--- src/rtl/fft_r2_scheduler.sv ---
// Address/strobe sequencer for an in-place radix-2 DIT FFT through one shared butterfly.
// Issues one sample-pair read per cycle; twiddle and write-back addresses ride a LAT-deep delay line.
module fft_r2_scheduler #(
    parameter int LOGN    = 6,
    parameter int MEM_LAT = 1,
    parameter int BF_LAT  = 1,
    localparam int SW     = $clog2(LOGN)
) (
    input  logic            clk,
    input  logic            rst_n,
    input  logic            start,
    input  logic            hold,
    output logic            busy,
    output logic            done,
    output logic [SW-1:0]   stage,
    output logic            rd_en,
    output logic [LOGN-1:0] rd_addr0,
    output logic [LOGN-1:0] rd_addr1,
    output logic            bf_valid,
    output logic [LOGN-2:0] tw_idx,
    output logic            wr_en,
    output logic [LOGN-1:0] wr_addr0,
    output logic [LOGN-1:0] wr_addr1
);
    localparam int LAT = MEM_LAT + BF_LAT;
    localparam int KW  = LOGN - 1;

    typedef enum logic [1:0] {IDLE, RUN, DRAIN, DONE} state_t;

    state_t                   state;
    logic [KW-1:0]            k;
    logic [SW-1:0]            stage_q;
    logic [LAT:1]             vld_pipe;
    logic [LAT:1][LOGN-1:0]   a0_pipe;
    logic [LAT:1][LOGN-1:0]   a1_pipe;
    logic [MEM_LAT:1][KW-1:0] tw_pipe;

    logic                     issue;
    logic                     last_k;
    logic                     last_stage;
    logic                     tail_empty;
    logic [LOGN-1:0]          kx, half, pos, grp, a0, a1;
    logic [KW-1:0]            tw;

    assign issue      = (state == RUN) && !hold;
    assign last_k     = &k;
    assign last_stage = (stage_q == SW'(LOGN - 1));
    // Nothing younger than the entry now at write-back: the stage has fully drained.
    assign tail_empty = (vld_pipe[LAT-1:1] == '0);

    always_comb begin
        kx   = {1'b0, k};
        half = LOGN'(1) << stage_q;
        pos  = kx & (half - 1'b1);
        grp  = kx >> stage_q;
        a0   = ((grp << stage_q) << 1) + pos;
        a1   = a0 + half;
        tw   = pos[KW-1:0] << (SW'(LOGN - 1) - stage_q);
    end

    always_ff @(posedge clk or negedge rst_n) begin
        if (!rst_n) begin
            state   <= IDLE;
            k       <= '0;
            stage_q <= '0;
        end else begin
            case (state)
                IDLE: if (start) begin
                    state   <= RUN;
                    k       <= '0;
                    stage_q <= '0;
                end
                RUN: if (!hold) begin
                    k <= k + 1'b1;
                    if (last_k) state <= DRAIN;
                end
                // Next stage may not read until the last write of this one has landed.
                DRAIN: if (vld_pipe[LAT] && tail_empty) begin
                    if (last_stage) begin
                        state <= DONE;
                    end else begin
                        stage_q <= stage_q + 1'b1;
                        state   <= RUN;
                    end
                end
                DONE: begin
                    state   <= IDLE;
                    stage_q <= '0;
                end
                default: state <= IDLE;
            endcase
        end
    end

    always_ff @(posedge clk or negedge rst_n) begin
        if (!rst_n) begin
            vld_pipe <= '0;
            a0_pipe  <= '0;
            a1_pipe  <= '0;
            tw_pipe  <= '0;
        end else begin
            vld_pipe[1] <= issue;
            a0_pipe[1]  <= a0;
            a1_pipe[1]  <= a1;
            tw_pipe[1]  <= tw;
            for (int i = 2; i <= LAT; i++) begin
                vld_pipe[i] <= vld_pipe[i-1];
                a0_pipe[i]  <= a0_pipe[i-1];
                a1_pipe[i]  <= a1_pipe[i-1];
            end
            for (int i = 2; i <= MEM_LAT; i++) tw_pipe[i] <= tw_pipe[i-1];
        end
    end

    assign busy     = (state == RUN) || (state == DRAIN);
    assign done     = (state == DONE);
    assign stage    = stage_q;
    assign rd_en    = issue;
    assign rd_addr0 = issue ? a0 : '0;
    assign rd_addr1 = issue ? a1 : '0;
    assign bf_valid = vld_pipe[MEM_LAT];
    assign tw_idx   = vld_pipe[MEM_LAT] ? tw_pipe[MEM_LAT] : '0;
    assign wr_en    = vld_pipe[LAT];
    assign wr_addr0 = vld_pipe[LAT] ? a0_pipe[LAT] : '0;
    assign wr_addr1 = vld_pipe[LAT] ? a1_pipe[LAT] : '0;
endmodule

--- config.mk ---
export PLATFORM = asap7
export DESIGN_NAME = fft_r2_scheduler
export DESIGN_NICKNAME = d
export VERILOG_FILES = /design/src/rtl/fft_r2_scheduler.sv
export SDC_FILE = /design/constraint.sdc
export NUM_CORES = 1
export LEC_CHECK = 0
export ABC_AREA = 0
export BUFFER_PORTS_ARGS = -buffer_cell BUFx4_ASAP7_75t_R
export CAP_MARGIN = 5
export CORE_ASPECT_RATIO = 1.2
export CORE_UTILIZATION = 45
export CORNER = BC
export CTS_BUF_LIST = BUFx4_ASAP7_75t_R BUFx8_ASAP7_75t_R BUFx16f_ASAP7_75t_R
export DETAILED_ROUTE_END_ITERATION = 8
export GPL_ROUTABILITY_DRIVEN = 0
export GPL_TIMING_DRIVEN = 0
export PLACE_DENSITY = 0.68
export SLEW_MARGIN = 40
export SYNTH_ARGS = -nofsm -noshare
export SYNTH_HDL_FRONTEND = slang
export SYNTH_SLANG_ARGS = --single-unit
--- constraint.sdc ---
# times in ps, capacitances in fF
create_clock -name clk -period 450 [get_ports clk]
set_clock_uncertainty 5 [all_clocks]
set_input_delay 22.5 -clock clk [delete_from_list [all_inputs] [get_ports clk]]
set_output_delay 22.5 -clock clk [all_outputs]
set_load 5 [all_outputs]
* Word-level counts from Yosys, hierarchy flattened
Index checks and enable logic that the tools add are counted.
Widths: inputs -> output; s select.
** Storage, ports and cells
- Memory bits (writable) :: 0
- Latch bits :: 0
- Output and inout bits :: 37
- Register bits :: 41
- Memories :: 0
- Input bits :: 4
- Bits in read-only memories :: 0
- Word-level logic and storage cells :: 59
** Operators by class
- Reduce and logical (&&, ||, !) cells :: 11
- Multiply operators :: 0
- Shift-type cells :: 4
- Divide/modulo/power cells :: 0
- Muxes and demuxes :: 18
- Eq/ne operators :: 9
- Bitwise operators :: 2
- $add $sub $neg :: 6
- Magnitude comparators :: 0
** Operators with widths (number)
- $mux 6 :: 4
- $mux 5 :: 3
- $add 6x6->6 :: 2
- $mux 2 :: 5
- $ne 2x2->1 const B :: 5
- $pmux 5 s2 :: 1
- $mux 3 :: 3
- $pmux 3 s3 :: 1
- $pmux 2 s4 :: 1
- $reduce_and 4->1 :: 2
- $and 5x6->6 :: 1
- $shl 1x3->6 const A :: 1
- $shl 6x3->5 :: 1
- $shr 5x3->6 :: 1
- $sub 6x1->6 const B :: 1
- $add 5x1->5 const B :: 1
- $reduce_and 5->1 :: 1
- $shl 5x3->5 :: 1
- $eq 2x2->1 const B :: 2
- $add 3x1->3 const B :: 1
- $eq 3x3->1 const B :: 1
- $reduce_and 3->1 :: 1
- $reduce_bool 3->1 :: 1
- $sub 3x3->3 const A :: 1
- other kinds (7) :: 8

* Longest topological paths before layout
Gate-level depths: netlist of the first run.
- Depth after elaboration :: 6
- Gate-level depth with buffers :: 6
- Gate-level depth less buffers :: 5

* Least setup slack after synthesis of the first run
No wires, ideal clock.
- Kind :: register -> output
- Start point :: reg state[0]
- End point :: out rd_addr0[0]
- Path slack :: 279.6 ps
- Path buffers :: 1
- Arrival time :: 142.9 ps
- Required time :: 422.5 ps
- Stages on the path, launching flop included :: 6
- Path through :: DFFASRHQNx1 NOR2x1 NAND2x1 INVx1 BUFx3 AND2x2
** Between the ends
- Word-level cells in the longest chain between the ends :: 3
** RTL lines
- start, declared :: RTL line 30 : state_t state;
- start signal, assigned :: RTL line 63 : state <= IDLE;
- start signal, assigned :: RTL line 69 : state <= RUN;
- start signal, assigned :: RTL line 75 : if (last_k) state <= DRAIN;
- $eq 2x1->1 :: RTL line 45 : assign issue = (state == RUN) && !hold;
- $logic_and 1x1->1 :: RTL line 45
- named net rd_en :: RTL line 16 : output logic rd_en,
- $mux 6 :: RTL line 119 : assign rd_addr0 = issue ? a0 : '0;
- end, declared :: RTL line 17 : output logic [LOGN-1:0] rd_addr0,
The timed path passes the listed nets, and every way through them passes these cells.

* Final worst setup path of the first run
- Start point :: reg state[0]
- End point :: out rd_addr1[0]
** Between the ends
- Word-level cells in the longest chain between the ends :: 3
** RTL lines
- $eq 2x1->1 :: RTL line 45
- $logic_and 1x1->1 :: RTL line 45
- $mux 6 :: RTL line 120 : assign rd_addr1 = issue ? a1 : '0;
- end, declared :: RTL line 18 : output logic [LOGN-1:0] rd_addr1,
No other way between the ends.

==> results by stage, run 1 <==
Synthesis:
- The post-synthesis cell type count is 28.
- The fraction of the yosys area taken by sequential cells is 52.5%.
- The dominant combinational cell family by area after synthesis is simple AND/OR/NAND/NOR gates.
- The share of synthesized registers carrying an async set or reset is 100%.
- The mapped netlist covers 29.6 um2.
- Counting flops and latches in the post-synthesis netlist gives 41.
- The synthesized-area fraction occupied by ao, oa, aoi and oai cells is 15.5%.
- In this run the biggest area consumer among cell types represents 52.5% of the synthesized area.
- The xor/xnor share of the synthesized area is 0%.
- Summed over all instances, the cell type with the most area after synthesis is DFFASRHQNx1_ASAP7_75t_R.
- By area the synthesized netlist is led by DFFASRHQNx1_ASAP7_75t_R (52%), NOR2x1_ASAP7_75t_R (7.7%), AND2x2_ASAP7_75t_R (5.0%).
- For this run, the number of Yosys warnings is 1.
- Among all flip-flop cells after synthesis, the most frequent one is DFFASRHQNx1_ASAP7_75t_R.
- Counting every instance in the synthesized netlist gives 200.
- The synthesized netlist devotes 22.6% of its cell area to simple gates.
- After Yosys synthesis, full adders, half adders and majority gates account for 0% of the synthesized area.
- The mean area per synthesized cell is 0.148 um2.

Global route:
- The total global routing track utilization is 6.50%.
- The first-pass GRT wire length is 873 um.
- The aggregate global routing overflow is 0.
- Entering global routing, the biggest net connects 37 pins.
- The number of global-route vias before repair was 1,996.

Critical path:
- The element type at the critical path end is a primary output.
- The slowest stage cell on the critical path is DFFASRHQNx1_ASAP7_75t_R.
- Among cell families on the critical path, the largest total delay comes from buffers and inverters.
- Data on the critical path arrives at its endpoint at 214 ps.
- The highest cell delay on the worst timing path is 49 ps.
- At the worst endpoint, the required time is 423 ps.
- The worst setup path category is flop to primary output.
- The maximum fanout encountered on the critical timing path is 11.
- Walking the worst path, the cells encountered are NOR2x1, NAND2x1, INVx1, BUFx3, AND2x2, BUFx4.
- The sum of buffers and inverters on the critical path is 3.
- The worst setup path is launched from a flop.

Cells and area:
- The area used by sequential logic in the layout is 15.5 um2.
- In the final layout, the multi-input gates occupy 11.3 um2.
- After filler insertion, the fill cell instance count of the layout stands at 374.
- The library cells used most frequently in the layout, excluding fill and tap cells, are BUFx4_ASAP7_75t_R (45), DFFASRHQNx1_ASAP7_75t_R (41), TIEHIx1_ASAP7_75t_R (41), NOR2x1_ASAP7_75t_R (26), INVx1_ASAP7_75t_R (22).
- The share of layout cells above drive strength 1 is 37.3%.
- From synthesis to final layout, the design area changed by 29.8%.
- The number of nets in the layout is 295.
- The most frequent standard cell in the layout excluding fill and tap cells is BUFx4_ASAP7_75t_R.
- The number of inserted diodes is 0.

Pwr:
- Summed over all nets, the switching power comes to 0.0000529 W.
- The worst-case IR drop observed on VDD is 0.00143 V.
- In this run, the combinational gates consume 4.5% of the power.
- The clock share of power is 47.4%.
- The internal portion of the total power is 0.000128 W.
- The fraction of power spent switching nets is 29.2%.
- In this run, flip-flops and latches consume 48.2% of the power.
- The total power divided by cell area is 4700 mW/mm2.
- The total chip power is 0.000181 W.
- Summed over all cells, the static leakage comes to 21.7 nW.

Timing:
- The post-route fraction of the period consumed by the critical path is 53.7%.
- The maximum achievable frequency is 4.14 GHz.
- The count of endpoints failing hold in the final timing report is 0.
- In this run the tightest slew margin relative to its limit is 73.0%.
- At the pin with the least slew margin, the transition time is 86.4 ps.
- The final number of setup-violating endpoints is 0.
- Setup repair after global routing left no endpoint under its margin.
- Setup total negative slack on the finished layout was measured at 0 ps.
- The routed design could run at a clock period as short as 242 ps.
- The final max-slew violation count came to 0.

Route:
- The wire length after detailed routing is 523 um.
- The highest layer used for signal routing is M5.
- The number of routed nets with antenna violations is 0.
- The first detailed-routing pass ran for 3 iterations.
- For this block, the via count after detailed routing is 1,995.
- After detailed routing, the number of remaining DRC violations is 0.
- In the routed layout, each cell is associated on average with a via count of 5.60.
- In the final routing, the length of wire on M2 measures 175 um.
- The count of routing violations after the opening detailed-route iteration is 39.
- The M4 wire length is 47 um.
- The detailed-routed wire length on M3 is 286 um.
- Dividing the detail-routed wire length by the instance count gives 1.47 um.

Clock network:
- CTS built an H-tree with a depth of 2.
- The clock reaches the later pin of the worst-skew pair after 42 ps.
- TritonCTS built the clock tree.
- Counting every sink on the clock net gives 41.
- Counting along the longest clock path gives a buffer depth of 2.
- After clock tree synthesis, the repair step resized 0 gates.
- The clock-pin slew on the worst setup and hold paths is 19 ps.
- The clock tree root driver cell is BUFx4_ASAP7_75t_R.
- The number of clock buffers inserted by TritonCTS is 5.

Floorplanning:
- The initialized floorplan defines 32 standard-cell rows.
- The core region area is 63.5 um2.
- The I/O pin total is 41.
- The die covers 102 um2.
- From left edge to right edge, the die measures 9.41 um.
- The initial standard-cell utilization of the core is 46.7%.
- Measured along the y axis, the die boundary spans 10.9 um.

Place:
- The estimated wirelength of the detail-placed design is 407 um.
- The count of buffers added on input and output ports is 40.

Run:
- The number of maximum-capacitance violations is 0.

Run status:
- The run finished with clean final reports.

Hold path:
- In this run the worst hold path is classified as primary input to async pin.
## cell type report
type                    instances  area share, %
plain buffers                  14           3.83
repair buffers                 44           11.4
clock buffers                   6           1.78
clock inverters                 2          0.417
flip-flops and latches         41           40.4
multi-input cells             117           29.3
inverters                      27           3.38
tie cells                      41           4.66
well taps                      64           4.85
## final timing paths
path	depth (start not counted)	startpoint	endpoint	slack, ps
min in group clk	4	hold	state[1]	10
max in group asynchronous	4	rst_n	stage[1]	393
min	3	rst_n	k[3]	5
max	6	state[0]	rd_addr1[0]	208
min reg2reg	1	a0_pipe[2]	a0_pipe[8]	25
max reg2reg	5	state[0]	k[2]	285
## state kept, by name, summed over array words and instances (netlist names)
register and flops:
state 2, a0_pipe 12, stage 3, tw_pipe 5, vld_pipe 2, a1_pipe 12, k 5
## cells in the mapped netlist (2+ instances only)
| library cell | instances |
|---|---|
| BUFx3_ASAP7_75t_R | 4 |
| BUFx4f_ASAP7_75t_R | 4 |
| AND2x2_ASAP7_75t_R | 17 |
| OA211x2_ASAP7_75t_R | 3 |
| AO21x1_ASAP7_75t_R | 11 |
| AO21x2_ASAP7_75t_R | 2 |
| NAND2x1_ASAP7_75t_R | 11 |
| INVx2_ASAP7_75t_R | 2 |
| DFFASRHQNx1_ASAP7_75t_R | 41 |
| BUFx6f_ASAP7_75t_R | 3 |
| INVx3_ASAP7_75t_R | 3 |
| OR3x1_ASAP7_75t_R | 7 |
| OAI21x1_ASAP7_75t_R | 5 |
| BUFx2_ASAP7_75t_R | 3 |
| AND4x1_ASAP7_75t_R | 2 |
| AOI21x1_ASAP7_75t_R | 3 |
| OA21x2_ASAP7_75t_R | 11 |
| INVx1_ASAP7_75t_R | 22 |
| AO32x1_ASAP7_75t_R | 4 |
| AND3x1_ASAP7_75t_R | 8 |
| NOR2x1_ASAP7_75t_R | 26 |
| OR2x2_ASAP7_75t_R | 2 |
## stage by stage
| step | cells | hold slack [ps] | worst slack, ps | util (%) | cell area [um2] |
|---|---|---|---|---|---|
| floorplan | 240 | 0.597 | 280 | - | 31.4 |
| detailed placement | 344 | 26.1 | 257 | 58.8 | 37.3 |
| finish | 356 | 4.97 | 208 | 60.6 | 38.4 |
| global placement | 344 | 25.9 | 260 | 58.8 | 37.3 |
| CTS | 356 | 7.59 | 210 | 60.6 | 38.4 |
| global route | 356 | 8.38 | 200 | 60.6 | 38.4 |
## per-layer routing
metal | vias to the layer above | GRT usage (%)
M7 | - | 0
M6 | 0 | 0
M5 | 0 | 1.87
M4 | 20 | 2.42
M3 | 101 | 14.7
M2 | 1098 | 12.4
M1 | 776 | -
## kinds of logic after synthesis
logic type,Yosys count
AOI/OAI and AO/OA,42
buffers and inverters,41
DFF,41
other,1
and+or+nand+nor,75
## repair_timing
action | in CTS | in global routing
hold endpoints to repair | 42 | 0
setup buffers | 0 | 0
hold buffers | 4 | 0
## power by group through the flow
stage / clock [W] / combinational [W] / sequential [W]
global route: 0.0000900 / 0.00000877 / 0.0000870
floorplan: 0 / 0.00000340 / 0.0000898
global placement: 0 / 0.00000713 / 0.0000898
finish: 0.0000856 / 0.00000805 / 0.0000871
detailed placement: 0 / 0.00000718 / 0.0000898
CTS: 0.0000865 / 0.00000792 / 0.0000871
## worst reg2reg max path, stage by stage (launching register included)
cell and delay, ps:
DFFASRHQNx1_ASAP7_75t_R 50, BUFx2_ASAP7_75t_R 29, AND2x2_ASAP7_75t_R 20, OAI21x1_ASAP7_75t_R 17
OA21x2_ASAP7_75t_R 22, AO21x1_ASAP7_75t_R 11
Power figures use the tool's default switching activity.
==> inputs of run 2 (changes only) <==
==> constraint.sdc (replaced) <==
# times in ps, capacitances in fF
create_clock -name clk -period 223 [get_ports clk]
set_clock_uncertainty 5 [all_clocks]
set_input_delay 11.15 -clock clk [delete_from_list [all_inputs] [get_ports clk]]
set_output_delay 11.15 -clock clk [all_outputs]
set_load 5 [all_outputs]
==> run 2 against run 1 <==
  * Routed wire length is 0.96% higher
  * Non-clock buffer count is 7 higher
  * Worst setup slack got worse by 210 ps
  * Via count rose by 1.9%
  * Core utilization up 1.5 points
  * Clock power rose by 100%
  * Clock-buffer cell count is the same
  * Hold slack better by 2.7 ps
  * Largest cell class unchanged
  * Highest routed layer unchanged
==> results by stage, run 2 (synthesis results as in run 1) <==
Run status:
- The run finished with clean final reports.

Global route:
- The number of global-route vias before repair is 2,023 (+1.4%).
- The pin count of the biggest net entering global routing is 42 (+14%).
- The first-pass GRT wire length is 872 um (-0.11%).
- The aggregate global routing overflow is 0 (unchanged).
- The total global routing track utilization was 6.49% (-0.0070 points).

Critical path:
- The highest cell delay on the worst timing path is 44 ps (-5 ps).
- Walking the worst path, the cells encountered are BUFx6f, OR2x6, NAND2x1, AO32x1, BUFx3, AND2x2, BUFx4.
- The critical path data required time came to 207 ps (-216 ps).
- The sum of buffers and inverters on the critical path is 3 (unchanged).
- The element type at the critical path end is a primary output.
- The worst setup path category is flop to primary output.
- The kind of launch point of the worst setup path is a flop.
- The maximum fanout encountered on the critical timing path was 7 (-4).
- The slowest stage cell on the critical path is DFFASRHQNx1_ASAP7_75t_R.
- The family with the most delay on the worst path is buffers and inverters.
- The worst endpoint data arrival time came to 204 ps (-11 ps).

Cells and area:
- The post-route cell area came to 39.4 um2 (+2.4%).
- Compared with the post-synthesis result, the final layout area differs by 33.0%.
- In the layout the commonest cells are BUFx4_ASAP7_75t_R (44), DFFASRHQNx1_ASAP7_75t_R (41), TIEHIx1_ASAP7_75t_R (41), NOR2x1_ASAP7_75t_R (26), INVx1_ASAP7_75t_R (21).
- The number of standard cells in the layout, taps in and fillers out is 363 (+2.0%).
- The largest registers in the layout are a0_pipe: 12 flops, a1_pipe: 12 flops.
- The number of inserted diodes came to 0 (unchanged).
- The share of layout cells above drive strength 1 is 39.8% (+2.5 points).
- The most frequent standard cell in the layout excluding fill and tap cells is BUFx4_ASAP7_75t_R.
- The number of nets in the layout is 302 (+2.4%).

Hold path:
- The classification of the worst-slack hold path is primary input to flop.

Route:
- The average via count per standard cell is 5.60 (-0.11%).
- The total iterations of the first detailed-routing run is 3 (unchanged).
- The routed length per placed instance came to 1.45 um (-0.99%).
- The total vias in the final route came to 2,032 (+1.9%).
- The count of routing violations after the opening detailed-route iteration is 37 (-5.1%).
- The wire length after detailed routing was 528 um (+0.96%).
- The sum of routed wire segments on M2 is 174 um (-0.57%).
- The M4 wire length came to 45 um (-4.3%).
- The remaining design rule violation count is 0 (unchanged).
- The number of routed nets with antenna violations is 0 (unchanged).
- The detailed-routed wire length on M3 is 295 um (+3.1%).

Timing:
- The setup TNS after final layout is 0 ps (unchanged).
- The minimum hold slack is 7.70 ps (+2.73 ps).
- The transition time at the pin with the least slew margin is 133 ps (+46.9 ps).
- The maximum achievable frequency is 4.55 GHz.
- The final max-slew violation count came to 0 (unchanged).
- The worst slew margin relative to its limit is 58.3% (-15 points).
- The setup slack of the critical path after layout was 3.14 ps (-205 ps).
- In the finished design, the share of the clock period the worst path needs comes to 98.6%.
- The final number of setup-violating endpoints is 0 (unchanged).
- The count of endpoints failing hold in the final timing report is 0 (unchanged).
- The post-layout minimum cycle time is 220 ps.

Place:
- The estimated wirelength of the detail-placed design is 407 um (unchanged).
- The number of cells in the design after placement is 344 (unchanged).
- The placed cell area is 37.3 um2 (unchanged).
- The pre-CTS setup slack was 41.8 ps (-216 ps).
- The count of buffers from port buffering is 40 (unchanged).

Pwr:
- The leakage power of the design is 23.4 nW (+7.8%).
- The total power divided by cell area was 9280 mW/mm2 (+97%).
- The peak supply drop is 0.00321 V (+120%).

Clock network:
- The worst-case clock buffer depth was 2 (unchanged).
- The H-tree depth came to 2 (unchanged).
- The clock network latency to the later pin of the worst-skew pair is 42 ps (about the same).
- The number of clock buffers inserted by TritonCTS is 5 (unchanged).
- The clock tree from TritonCTS is built.
- The clock tree root driver cell is BUFx4_ASAP7_75t_R.
- The clock-pin slew on the worst setup and hold paths is 19 ps (about the same).
- The number of clock sinks seen by CTS came to 41 (unchanged).

Floorplanning:
- The I/O pin total is 41 (unchanged).
- The width of the chip was 9.41 um (unchanged).
- The site row count is 32 (unchanged).
- The core region area is 63.5 um2 (unchanged).
- The area of the die came to 102 um2 (unchanged).
- The initial standard-cell utilization of the core was 46.7% (unchanged).
- The height of the die was 10.9 um (unchanged).

Run:
- The number of maximum-capacitance violations is 0 (unchanged).
run 2: changes by cell type in the layout (fill, tap and decap cells not counted), sizes merged:
cell  before  now
BUF       64   71
run 2: repair_timing:
action	CTS	global route
endpoints found under the hold margin	42	0
pin swaps	1	2
cloned	0	1
setup endpoints to repair	9	9
gates resized for setup	0	8
hold buffers	4	0
setup buffers	1	5
run 2: worst paths after layout:
| kind | start | endpoint | slack (ps) | cells past startpoint |
|---|---|---|---|---|
| setup / recovery | stage[0] | rd_addr0[2] | 3 | 7 |
| hold / removal | start | state[0] | 8 | 4 |
| setup reg to reg | stage[2] | state[1] | 54 | 6 |
| hold reg to reg | a0_pipe[2] | a0_pipe[8] | 25 | 1 |
| max in group asynchronous | rst_n | tw_pipe[4] | 171 | 3 |
| min in group asynchronous | rst_n | state[0] | 11 | 3 |
run 2: metrics by stage:
| stage | utilization (%) | total power [W] |
|---|---|---|
| after global placement | 58.8 | 0.000196 |
| after global routing | 62.1 | 0.000375 |
| after detailed placement | 58.8 | 0.000196 |
| final | 62.1 | 0.000365 |
| after CTS | 60.7 | 0.000366 |
| after floorplan | - | 0.000188 |
run 2: power by group:
group	switching, W	internal, W
combinational	0.0000130	0.00000312
sequential	0	0.000176
clock	0.0000942	0.0000791
total	0.000107	0.000258
run 2: final cells by class:
cell class / instances / area (um2)
clock buffers: 6 / 0.685
fillers: 371 / 24.1
tie cells: 41 / 1.79
well taps: 64 / 1.87
inverters: 27 / 1.31
repair buffers: 51 / 4.99
multi-input cells: 117 / 11.4
flip-flops and latches: 41 / 15.5
plain buffers: 14 / 1.62
clock inverters: 2 / 0.160
run 2: layer usage:
metal / share of wire, % / track usage, %
M2: 33 / 12.2
M3: 56 / 14.8
M4: 8.5 / 2.42
M5: 2.5 / 1.87
M6: 0 / 0
M7: 0 / 0
run 2: worst register-to-register path: cells and delay by family (launching register included):
family	cells	stage delay [ps]
AO/OA/AOI/OAI	2	25
buffers and inverters	3	55
flip-flops	1	44
AND/OR/NAND/NOR	1	27
==> inputs of run 3 (changes only) <==
--- a/config.mk
+++ b/config.mk
@@ -8,7 +8,7 @@
 export ABC_AREA = 0
 export BUFFER_PORTS_ARGS = -buffer_cell BUFx4_ASAP7_75t_R
 export CAP_MARGIN = 5
-export CORE_ASPECT_RATIO = 1.2
+export CORE_ASPECT_RATIO = 0.5
 export CORE_UTILIZATION = 45
 export CORNER = BC
 export CTS_BUF_LIST = BUFx4_ASAP7_75t_R BUFx8_ASAP7_75t_R BUFx16f_ASAP7_75t_R
==> run 3 against run 2 <==
  * Via count shrank 0.44%
  * Combinational power is essentially flat
  * Hold slack lost 0.088 ps
  * Cell count shrank 7.2%
  * Non-clock buffer count shrank 1
  * Critical endpoint is now rd_addr1[4]
  * Core utilization grew 0.28 points
  * Largest cell class unchanged
  * Clock power shrank 15%
  * Cell area shrank 2.6%
  * Largest power group unchanged
  * Fmax grew 0.67%
  * Clock-buffer cell count shrank 1
  * Die area grew 1.8%
  * Worst setup slack gained 1.5 ps
==> results by stage, run 3 (synthesis results as in run 1) <==
Run status:
- The flow ran to the end, and the final reports show no timing, DRC or antenna violations.

Place:
- The estimated wirelength of the detail-placed design is 400 um (-1.6%).
- The pre-CTS setup slack is 44.7 ps (+2.89 ps).
- The count of buffers from port buffering is 40 (unchanged).
- The number of cells in the design after placement is 320 (-7.0%).

Critical path:
- The critical path data required time is 207 ps (about the same).
- The worst endpoint data arrival time is 202 ps (about the same).
- The launching instance or port of the critical path is stage[1].
- The destination of the worst register-to-register timing path is state[1].
- The maximum fanout encountered on the critical timing path was 9 (+2).
- The element type at the critical path end is a primary output.
- The most critical setup path has its endpoint at rd_addr1[4].
- The beginning of the worst register-to-register path is stage[2].
- The logic depth of the worst register-to-register path is 6 (unchanged).
- The worst reg-to-reg setup slack was 55 ps (about the same).
- The critical path in this run is classified as flop to primary output.
- The worst setup path is launched from a flop.

Global route:
- The pin count of the biggest net entering global routing is 42 (unchanged).
- The aggregate global routing overflow is 0 (unchanged).
- The first-pass GRT wire length is 859 um (-1.5%).
- The total global routing track utilization came to 6.52% (+0.027 points).
- The number of global-route vias before repair is 1,867 (-7.7%).

Pwr:
- The peak supply drop is 0.00297 V (-7.5%).
- The leakage power of the design is 23.0 nW (-1.5%).
- The total power divided by cell area was 8830 mW/mm2 (-4.8%).

Route:
- The M4 wire length is 44 um (-2.2%).
- The remaining design rule violation count is 0 (unchanged).
- The number of routed nets with antenna violations is 0 (unchanged).
- The total vias in the final route is 2,023 (-0.44%).
- The count of routing violations after the opening detailed-route iteration came to 49 (+32%).
- The wire length after detailed routing is 531 um (+0.57%).
- The sum of routed wire segments on M2 came to 219 um (+26%).
- The routed length per placed instance is 1.58 um (+8.3%).
- The average via count per standard cell is 6.00 (+7.2%).
- The detailed-routed wire length on M3 is 247 um (-16%).
- The total iterations of the first detailed-routing run is 4 (+1).

Clock network:
- The clock tree root driver cell is BUFx4_ASAP7_75t_R.
- The clock-pin slew on the worst setup and hold paths came to 18 ps (about the same).
- TritonCTS built the clock tree.
- The worst-case clock buffer depth is 2 (unchanged).
- The number of clock sinks seen by CTS is 41 (unchanged).
- The number of clock buffers inserted by TritonCTS was 5 (unchanged).
- The H-tree depth is 2 (unchanged).
- The clock network latency to the later pin of the worst-skew pair was 42 ps (about the same).

Cells and area:
- Compared with the post-synthesis result, the final layout area differs by 29.5%.
- The share of layout cells above drive strength 1 is 39.1% (-0.74 points).
- The number of standard cells in the layout, taps in and fillers out is 337 (-7.2%).
- The number of inserted diodes is 0 (unchanged).
- The area used by sequential logic in the layout is 15.5 um2 (unchanged).
- The most frequent standard cell in the layout excluding fill and tap cells is BUFx4_ASAP7_75t_R.
- The filler cell count was 360 (-3.0%).
- The final core utilization came to 62.3% (+0.28 points).
- Leaving out fill and tap cells, the most frequent cells in the layout are BUFx4_ASAP7_75t_R (44), DFFASRHQNx1_ASAP7_75t_R (41), TIEHIx1_ASAP7_75t_R (41), NOR2x1_ASAP7_75t_R (26), INVx1_ASAP7_75t_R (22).
- The number of nets in the layout is 301 (-0.33%).
- The largest registers in the layout are a0_pipe: 12 flops, a1_pipe: 12 flops.
- The footprint of the multi-input gates is 11.4 um2 (unchanged).

Timing:
- The final number of setup-violating endpoints is 0 (unchanged).
- The setup slack of the critical path after layout was 4.61 ps (+1.47 ps).
- The post-route fraction of the period consumed by the critical path is 97.9% (-0.66 points).
- The minimum hold slack is 7.61 ps (-0.0877 ps).
- Setup repair after global routing left no endpoint under its margin.
- The post-layout minimum cycle time is 218 ps (-1.47 ps).
- The final max-slew violation count is 0 (unchanged).
- The count of endpoints failing hold in the final timing report is 0 (unchanged).
- The transition time at the pin with the least slew margin was 140 ps (+7.02 ps).
- The worst slew margin relative to its limit is 56.1% (-2.2 points).
- The maximum achievable frequency is 4.58 GHz (+0.67%).
- The setup TNS after final layout is 0 ps (unchanged).

Floorplanning:
- The width of the chip is 13.5 um (+43%).
- The core region area is 61.5 um2 (-3.0%).
- The site row count came to 20 (-38%).
- The I/O pin total came to 41 (unchanged).
- The height of the die came to 7.74 um (-29%).
- The area of the die is 104 um2 (+1.8%).
- The initial standard-cell utilization of the core came to 48.1% (+1.5 points).

Hold path:
- The min-delay analysis places its worst path in the category primary input to flop.

Run:
- The number of maximum-capacitance violations is 0 (unchanged).
[run 3: worst min-delay path by stage]
| stage | endpoint | from | cells past startpoint | slack (ps) |
|---|---|---|---|---|
| after detailed placement | vld_pipe[2] | rst_n | 1 | 20 |
| final | state[0] | start | 4 | 8 |
| after CTS | state[0] | start | 4 | 7 |
| after floorplan | a0_pipe[0] | rst_n | 0 | -11 |
| after global routing | state[0] | start | 4 | 8 |
| after global placement | vld_pipe[2] | rst_n | 1 | 20 |
[run 3: layout make-up]
cell class,count,area share (%)
Timing Repair Buffer,50,12.8
Clock inverter,2,0.342
Tap cell,40,3.04
Buffer,14,4.14
Sequential cell,41,40.5
Inverter,27,3.38
Multi-Input combinational cell,117,29.8
Clock buffer,5,1.33
Tie cell,41,4.68
[run 3: through the flow]
step	instance area, um2	total power, W
6_report	38.4	0.000339
4_1_cts	37.6	0.000342
3_3_place_gp	36.6	0.000195
3_5_place_dp	36.6	0.000196
2_1_floorplan	31.4	0.000188
5_1_grt	38.4	0.000350
[run 3: what timing repair did]
action / CTS / global route
setup endpoints to repair: 9 / 9
setup buffers: 1 / 5
hold endpoints to repair: 42 / 0
cloned: 0 / 0
gates resized for setup: 1 / 6
pin swaps: 1 / 4
hold buffers: 4 / 0
[run 3: where the power goes]
part | internal [W] | switching (W) | leakage [nW]
registers | 0.000176 | 0 | 4.47
clock network | 0.0000578 | 0.0000888 | 0.462
logic | 0.00000312 | 0.0000129 | 18.1
[run 3: routing by layer]
metal	global-route usage (%)	part of all wire [%]
M7	0	0
M6	0	0
M5	2.10	3.6
M4	2.51	8.3
M3	12.2	47
M2	15.4	41
[run 3: critical path, stage by stage, from the launching register on]
cell,delay (ps)
DFFASRHQNx1_ASAP7_75t_R,47
BUFx6f_ASAP7_75t_R,19
AOI211x1_ASAP7_75t_R,13
AO21x2_ASAP7_75t_R,23
AO21x2_ASAP7_75t_R,21
AND2x4_ASAP7_75t_R,15
BUFx4_ASAP7_75t_R,21
